<file path="src/rtl/store_checker_table.sv">
// Expected address/data table: one synchronous write port, one combinational
// read port, and an asynchronous clear of every entry.
module store_checker_table #(
  parameter int ADDR_W = 32,
  parameter int DATA_W = 32,
  parameter int DEPTH  = 4,
  parameter int IDX_W  = 2
) (
  input  logic              clk,
  input  logic              reset,
  input  logic              we,
  input  logic [IDX_W-1:0]  wr_idx,
  input  logic [ADDR_W-1:0] wr_addr,
  input  logic [DATA_W-1:0] wr_data,
  input  logic [IDX_W-1:0]  rd_idx,
  output logic [ADDR_W-1:0] rd_addr,
  output logic [DATA_W-1:0] rd_data
);

  logic [ADDR_W-1:0] addr_mem [DEPTH];
  logic [DATA_W-1:0] data_mem [DEPTH];

  // NOTE: the table is built from flops rather than RAM because reset must
  // return every entry to zero; a RAM macro cannot be cleared this way.
  always_ff @(posedge clk or negedge reset) begin
    if (!reset) begin
      for (int i = 0; i < DEPTH; i++) begin
        addr_mem[i] <= '0;
        data_mem[i] <= '0;
      end
    end else if (we && (32'(wr_idx) < 32'(DEPTH))) begin
      addr_mem[wr_idx] <= wr_addr;
      data_mem[wr_idx] <= wr_data;
    end
  end

  // Out-of-range reads (only possible once the sequence is complete) return zero.
  always_comb begin
    rd_addr = '0;
    rd_data = '0;
    if (32'(rd_idx) < 32'(DEPTH)) begin
      rd_addr = addr_mem[rd_idx];
      rd_data = data_mem[rd_idx];
    end
  end

endmodule

</file>
<file path="config.mk">
export PLATFORM = ihp-sg13g2
export DESIGN_NAME = store_checker_table
export DESIGN_NICKNAME = d
export VERILOG_FILES = /design/src/rtl/store_checker_table.sv
export SDC_FILE = /design/constraint.sdc
export NUM_CORES = 1
export LEC_CHECK = 0
export BUFFER_PORTS_ARGS = -buffer_cell sg13g2_buf_2
export CAP_MARGIN = 20
export CELL_PAD_IN_SITES_DETAIL_PLACEMENT = 0
export CELL_PAD_IN_SITES_GLOBAL_PLACEMENT = 2
export CORE_ASPECT_RATIO = 2
export CORE_MARGIN = 35
export CORE_UTILIZATION = 49
export CTS_CLUSTER_SIZE = 4
export DETAILED_ROUTE_END_ITERATION = 8
export PLACE_DENSITY_LB_ADDON = 0.3
export RECOVER_POWER = 50
export SYNTH_ARGS = -nofsm -noshare
export SYNTH_HDL_FRONTEND = slang
export SYNTH_SLANG_ARGS = --single-unit
</file>
<file path="constraint.sdc">
create_clock -name clk -period 1.7 [get_ports clk]
set_input_delay 0.51 -clock clk [delete_from_list [all_inputs] [get_ports clk]]
set_output_delay 0.51 -clock clk [all_outputs]
set_load 0.005 [all_outputs]
</file>
==> impl_metrics.tcl, run 1 <==
set metrics [dict create \
    routed.top_layer "Metal4" \
    grt_usage_pct 6.96 \
    synth-seq-cells 256 \
    cap_violations 0 \
    dr_wl_metal4_um 330 \
    status "complete, but fails checks" \
    synth_top_area_share_pct 59.8 \
    clk_pin_slew_worst_paths_ns 0.02 \
    switching_power_w 0.00349 \
    seq_area_frac_synth_pct 59.8 \
    synth_nets 695 \
    fillCellCount 1820 \
    cts_buffer_depth 3 \
    startpoint_type "input port" \
    final_cells 929 \
    drc 0 \
    grt_pass1_wl_um 61700 \
    syn_inst 624 \
    cts_root_buf "buf_16" \
    hold_buffers 0 \
    place_congestion 0.535 \
    finClkSkew_ns 0 \
    cts_tree "built" \
    fin_ws_ns 0.0473 \
    crit_buf_inv 4 \
    rsz0062_at_grt "false" \
    vias 6521 \
    dp_slack_ns -0.00837 \
    setup_tns_ns 0 \
    wl_per_cell_um 44.2 \
    worst_pin_slew_ns 0.306 \
    finalMaxSlewViolations 0 \
    area_delta_synth_final_pct 24.1 \
    fin_crit_ns 1.65 \
    p_sw_share_pct 16.6 \
    min_path_type "register to register" \
    grt_overflow 0 \
    p_seq_share_pct 47.0 \
    final_area_um2 26000 \
    dr.pass1.iters 4 \
    vdd_drop_max_uv 9160 \
    total_leakage_power_nw 1270 \
    die_area_um2 78400 \
    wl_metal3_um 18600 \
    rr_worst_depth 1 \
    worstPathMaxFanout 8 \
    clock_sinks 256 \
    via_per_inst 7.02 \
    crit_type "input port to primary output" \
    drt_iter0_markers 267 \
    hpwl_um 31100 \
    ant_nets 0 \
    placed_area_um2 22400 \
    die_h_um 363 \
    core_um2 41900 \
    pin_count 135 \
    cp_slowest_stage_delay_ns 0.22 \
    rows 76 \
    nNetsFinal 1002 \
    worst_path_most_repeated_cell "buf_8" \
    antenna_found_initial 0 \
    nWellTaps 0 \
    cp.required_ns 1.19 \
    grt_max_degree 17 \
    period_share_pct 97.2 \
    synth_area_leaders "dfrbpq_1 60%, mux2_1 22%, mux4_1 12%" \
    p_comb_share_pct 8.8 \
    antennaDiodeCount 0 \
    drive_above_1_share_pct 27.4 \
    cts_buffers 81 \
    cp.depth 5 \
    die_w_um 216 \
    worstPathArrival_ns 1.14 \
    relSlewSlack_pct 87.8 \
    cp_top_family "buffers and inverters" \
    portBuffers 134 \
    pwr-share-clk_pct 44.2 \
    end_kind "primary output" \
    wl_um 41000 \
    htreeDepth 4 \
    start_util_pct 50.1 \
    drv_fanout 1 \
    p_int_w 0.0176 \
    clk_latency_ns 0.30 \
    hold_viol 0 \
    ys_warn_count 1 \
    critical_path.slowest_cell "mux4_1" \
    syn_avg_cell_area_um2 33.6 \
    yosysTopAreaCell "dfrbpq_1" \
    synth_area_um2 21000 \
    grt_pass1_vias 7563 \
    setup_viol 0 \
    hold_depth 1 \
    metal2_length_um 22000 \
    powerDensity_nw_per_um2 808 \
    fmax_mhz 605 \
    numPlacedInstances 848 \
    ys_types 11 \
    violations "max-fanout violations" \
    path_cells "buf_4, buf_8, buf_8, mux4_1, buf_2" \
]
-- power by group through the flow --
stage | Clock (W) | Sequential [W] | Combinational [W]
after floorplan | 0 | 0.00977 | 0.00118
final | 0.00931 | 0.00989 | 0.00185
after global placement | 0 | 0.00988 | 0.00183
after detailed placement | 0 | 0.00995 | 0.00188
after CTS | 0.00938 | 0.00990 | 0.00190
after global routing | 0.00963 | 0.00998 | 0.00202
-- layout make-up --
class	count	area, um2	share of cell area (%)
clock buffer	81	3670	14.1
inverter	2	16.3	0.0627
multi-input combinational	324	7130	27.4
sequential	256	12500	48.2
timing repair buffer	266	2690	10.3
-- layer usage --
layer	track usage [%]	vias to the layer above
Metal1	-	3275
Metal2	16.9	3188
Metal3	11.5	58
Metal4	0	0
Metal5	0	-
-- path summary, 6_finish.rpt --
check | end | slack, ns | start
worst min-delay path | addr_mem[126] | 0.31 | addr_mem[126]
min in group asynchronous | addr_mem[11] | 0.77 | reset
worst max register to register | data_mem[10] | 1.26 | data_mem[10]
worst max-delay path | rd_data[2] | 0.05 | rd_idx[0]
max in group asynchronous | data_mem[79] | 0.21 | reset
worst min register to register | addr_mem[126] | 0.31 | addr_mem[126]
-- through the flow --
stage / util, % / hold slack [ns] / power [W]
6_report: 62.1 / 0.313 / 0.0210
2_1_floorplan: - / 0.298 / 0.0110
4_1_cts: 62.3 / 0.316 / 0.0212
5_1_grt: 62.1 / 0.319 / 0.0216
3_3_place_gp: 53.5 / 0.308 / 0.0117
3_5_place_dp: 53.5 / 0.309 / 0.0118
-- cell usage after synthesis, drive strengths merged --
cell,count
buf,42
nand3,2
nor3,2
mux4,64
inv,2
mux2,256
dfrbpq,256
-- kinds of logic after synthesis --
group	after synthesis	synth area share, %
buffers and inverters	44	6.19
DFF	256	59.8
muxes	320	33.8
and+or+nand+nor	4	0.242
-- cell usage in the layout (no fill, tap or decap), drive strengths merged --
| cell type | n |
|---|---|
| buf | 347 |
| mux2 | 256 |
| nor3 | 2 |
| nand3 | 2 |
| inv | 2 |
| mux4 | 64 |
| dfrbpq | 256 |
-- flip-flops by register name (all words and copies together), names as in the netlist --
name and flops:
data_mem 128, addr_mem 128
-- what timing repair did --
action	CTS	global route
setup buffers	0	0
resized for setup	1	1
setup endpoints to repair	1	1
Power figures use the tool's default switching activity.
==> inputs of run 2 (changes only) <==
- CORE_UTILIZATION: 49 -> 46
- clock period: 1.7 -> 1.56 ns (I/O delays scaled with it)
==> impl_metrics.tcl, run 2 (synthesized netlist as in run 1, its figures left out) <==
set metrics [dict create \
    status "complete, but fails checks" \
    violations "max-fanout violations" \
    die_area_um2 82200 \
    drt_iter0_markers 253 \
    p_int_w 0.0191 \
    period_share_pct 97.7 \
    grt_usage_pct 6.65 \
    startpoint_type "input port" \
    grt_util_metal3_pct 10.6 \
    htreeDepth 4 \
    setup_viol 0 \
    hold_viol 0 \
    cts_buffers 81 \
    multi_input_area_um2 7130 \
    area_delta_synth_final_pct 24.6 \
    die_w_um 221 \
    p_sw_share_pct 16.5 \
    antennaDiodeCount 0 \
    nNetsFinal 1006 \
    clk_latency_ns 0.30 \
    ant_nets 0 \
    grt_use_metal2_pct 16.6 \
    rows 79 \
    fmax_mhz 656 \
    switching_power_w 0.00378 \
    p_seq_share_pct 47.0 \
    cp.required_ns 1.09 \
    dr.pass1.iters 4 \
    die_h_um 372 \
    grt_max_degree 17 \
    drv_fanout 1 \
    antenna_found_initial 0 \
    vdd_drop_max_uv 39700 \
    finalMaxSlewViolations 0 \
    final_common_cell "dfrbpq_1" \
    total_leakage_power_nw 1450 \
    place_congestion 0.534 \
    vias 6333 \
    powerDensity_nw_per_um2 876 \
    use_metal4_pct 0.00525 \
    pin_count 135 \
    grt_overflow 0 \
    regArea_um2 12500 \
    cap_violations 0 \
    nWellTaps 0 \
    start_util_pct 46.6 \
    final_util_pct 58.1 \
    via_per_inst 6.79 \
    wl_per_cell_um 44.3 \
    finClkSkew_ns 0 \
    top_regs "addr_mem (128), data_mem (128)" \
    min_path_type "register to register" \
    fin_crit_ns 1.52 \
    worstPathArrival_ns 1.06 \
    cts_tree "built" \
    clock_sinks 256 \
    crit_type "input port to primary output" \
    cts_buffer_depth 3 \
    grt_pass1_vias 7296 \
    drive_above_1_share_pct 27.9 \
    worst_pin_slew_ns 0.332 \
    portBuffers 134 \
    end_kind "primary output" \
    hpwl_um 31500 \
    wl_um 41300 \
    final_cell_mix "256 x dfrbpq_1, 252 x mux2_1, 146 x buf_2" \
    fillCellCount 2104 \
    cts_root_buf "buf_16" \
    relSlewSlack_pct 86.8 \
    setup_tns_ns 0 \
    p_comb_share_pct 8.8 \
    clk_pin_slew_worst_paths_ns 0.02 \
    rsz0062_at_grt "true" \
    grt_pass1_wl_um 60400 \
    worstPathMaxFanout 8 \
    drc 0 \
    pwr-share-clk_pct 44.2 \
    core_um2 45000 \
    busiest_layer "Metal2" \
]
==> run 2: cell count changes in the layout (fill, tap and decap cells not counted), sizes merged <==
| cell | delta |
|---|---|
| buf | +4 |
==> run 2: what timing repair did <==
action	4_1_cts	5_1_grt
gates resized for setup	10	2
setup endpoints to repair	61	7
hold buffers	0	0
setup buffers	2	1
==> run 2: layout make-up <==
| cell class | count | area share [%] |
|---|---|---|
| multi-input combinational | 324 | 27.3 |
| timing repair buffer | 270 | 10.7 |
| sequential | 256 | 48.0 |
| inverter | 2 | 0.0833 |
| clock buffer | 81 | 14.1 |
==> run 2: power by group through the flow <==
stage	Clock [W]	Combinational (W)	Sequential (W)
floorplan	0	0.00129	0.0106
global placement	0	0.00202	0.0108
detailed placement	0	0.00206	0.0108
CTS	0.0102	0.00210	0.0108
global route	0.0105	0.00220	0.0109
finish	0.0101	0.00202	0.0108
==> run 2: routing by layer <==
| layer | wire (um) | part of all wire [%] |
|---|---|---|
| Metal5 | 0 | 0 |
| Metal2 | 22700 | 55 |
| Metal4 | 347 | 0.84 |
| Metal3 | 18200 | 44 |
==> run 2: worst paths after layout <==
check	start	to	slack [ns]	cells after the start
setup / recovery	rd_idx[0]	rd_addr[18]	0.04	5
hold / removal	addr_mem[122]	addr_mem[122]	0.31	1
setup reg to reg	addr_mem[95]	addr_mem[95]	1.12	1
hold reg to reg	addr_mem[122]	addr_mem[122]	0.31	1
max in group asynchronous	reset	addr_mem[17]	0.41	4
min in group asynchronous	reset	addr_mem[60]	0.69	3
==> run 2: through the flow <==
step	cells	hold slack, ns	setup slack (ns)	total power, W	instance area (um2)
floorplan	624	0.298	0.197	0.0119	21000
global placement	849	0.308	-0.104	0.0128	22500
detailed placement	849	0.309	-0.0917	0.0129	22500
CTS	932	0.316	0.00673	0.0231	26300
global route	933	0.320	-0.0110	0.0235	26100
finish	933	0.313	0.0353	0.0229	26100
==> run 2: critical path, cell delays in order <==
cell    delay [ns]
buf_16        0.06
buf_16        0.08
buf_2         0.12
mux4_1        0.24
buf_2         0.09
==> inputs of run 3 (changes only) <==
- CAP_MARGIN: 20 -> 10
- PLACE_DENSITY: default -> 0.83
- PLACE_DENSITY_LB_ADDON: 0.3 -> default
==> impl_metrics.tcl, run 3 (synthesized netlist as in run 1, its figures left out) <==
set metrics [dict create \
    worstPathMaxFanout 6 \
    switching_power_w 0.00382 \
    clk_pin_slew_worst_paths_ns 0.02 \
    finClkSkew_ns 0 \
    startpoint_type "input port" \
    p_seq_share_pct 47.0 \
    wl_per_cell_um 44.6 \
    rows 79 \
    core_um2 45000 \
    die_h_um 372 \
    period_share_pct 97.7 \
    fmax_mhz 656 \
    cp.required_ns 1.09 \
    wl_um 41300 \
    r2r_end "data_mem[45]" \
    crit_type "input port to primary output" \
    finalMaxSlewViolations 0 \
    regArea_um2 12500 \
    fillCellCount 2071 \
    startpoint "rd_idx[0]" \
    fin_crit_ns 1.52 \
    place_congestion 0.550 \
    pwr-share-clk_pct 44.2 \
    powerDensity_nw_per_um2 880 \
    start_util_pct 46.6 \
    drc 0 \
    p_int_w 0.0191 \
    grt_overflow 0 \
    total_leakage_power_nw 1460 \
    grt_pass1_vias 7404 \
    reg2reg_slack_ns 1.11 \
    via_per_inst 7.01 \
    relSlewSlack_pct 88.1 \
    dr.pass1.iters 4 \
    end_kind "primary output" \
    portBuffers 134 \
    antennaDiodeCount 0 \
    grt_pass1_wl_um 60600 \
    grt_usage_pct 6.66 \
    antenna_found_initial 0 \
    critPathCapture "rd_data[18]" \
    vias 6485 \
    die_w_um 221 \
    rr_worst_depth 1 \
    top_regs "addr_mem (128), data_mem (128)" \
    die_area_um2 82200 \
    min_path_type "register to register" \
    fin_ws_ns 0.0357 \
    pin_count 135 \
    area_delta_synth_final_pct 24.3 \
    final_cell_mix "256 x dfrbpq_1, 252 x mux2_1, 146 x buf_2" \
    ant_nets 0 \
    cts_buffer_depth 3 \
    hold_viol 0 \
    total_power_w 0.0230 \
    worst_pin_slew_ns 0.297 \
    rsz0062_at_grt "true" \
    p_sw_share_pct 16.7 \
    dp_slack_ns -0.119 \
    clk_latency_ns 0.30 \
    cap_violations 0 \
    cts_buffers 81 \
    r2r_start "data_mem[45]" \
    multi_input_area_um2 7130 \
    drt_iter0_markers 252 \
    setup_viol 0 \
    final_common_cell "dfrbpq_1" \
    drive_above_1_share_pct 28.1 \
    hpwl_um 31200 \
    htreeDepth 4 \
    drv_fanout 1 \
    grt_max_degree 17 \
    p_comb_share_pct 8.8 \
    nNetsFinal 998 \
    nWellTaps 0 \
    setup_tns_ns 0 \
    worstPathArrival_ns 1.06 \
    cts_root_buf "buf_16" \
    vdd_drop_max_uv 8460 \
    status "complete, but fails checks" \
    violations "max-fanout violations" \
    hold_ws_ns 0.312 \
    clock_sinks 256 \
    cts_tree "built" \
]
-- run 3: through the flow --
step / cells / instance area [um2] / utilization, %
detailed placement: 842 / 22500 / 49.9
global placement: 842 / 22500 / 49.9
finish: 925 / 26100 / 58.0
CTS: 924 / 26200 / 58.2
floorplan: 624 / 21000 / -
global route: 925 / 26100 / 58.0
-- run 3: metal layers --
| layer | vias to the layer above | routed length (um) | global-route usage [%] |
|---|---|---|---|
| Metal3 | 32 | 18200 | 10.4 |
| Metal2 | 3188 | 22900 | 16.8 |
| Metal5 | - | 0 | 0 |
| Metal1 | 3265 | - | - |
| Metal4 | 0 | 177 | 0.0367 |
-- run 3: worst min-delay path by stage --
stage	to	depth (start not counted)	start
final	addr_mem[87]	1	addr_mem[87]
after floorplan	addr_mem[64]	1	addr_mem[64]
after global routing	addr_mem[43]	1	addr_mem[43]
after global placement	addr_mem[92]	1	addr_mem[92]
after CTS	data_mem[73]	1	data_mem[73]
after detailed placement	addr_mem[122]	1	addr_mem[122]
-- run 3: what timing repair did --
| item | CTS | global route |
|---|---|---|
| setup buffers | 1 | 1 |
| setup endpoints to repair | 58 | 20 |
| hold buffers | 0 | 0 |
| gates resized for setup | 7 | 1 |
-- run 3: final cells by class --
type	count	area share, %
timing repair buffer	262	10.4
sequential	256	48.1
multi-input combinational	324	27.3
clock buffer	81	14.1
inverter	2	0.0835
-- run 3: power by group through the flow --
stage | Combinational, W | Clock, W | Sequential (W)
2_1_floorplan | 0.00129 | 0 | 0.0106
4_1_cts | 0.00208 | 0.0102 | 0.0108
3_5_place_dp | 0.00205 | 0 | 0.0108
5_1_grt | 0.00219 | 0.0105 | 0.0109
6_report | 0.00202 | 0.0102 | 0.0108
3_3_place_gp | 0.00200 | 0 | 0.0108
-- run 3: worst max-delay path, stage by stage --
cell,delay [ns]
buf_16,0.06
buf_16,0.07
buf_8,0.09
mux4_1,0.26
buf_2,0.10
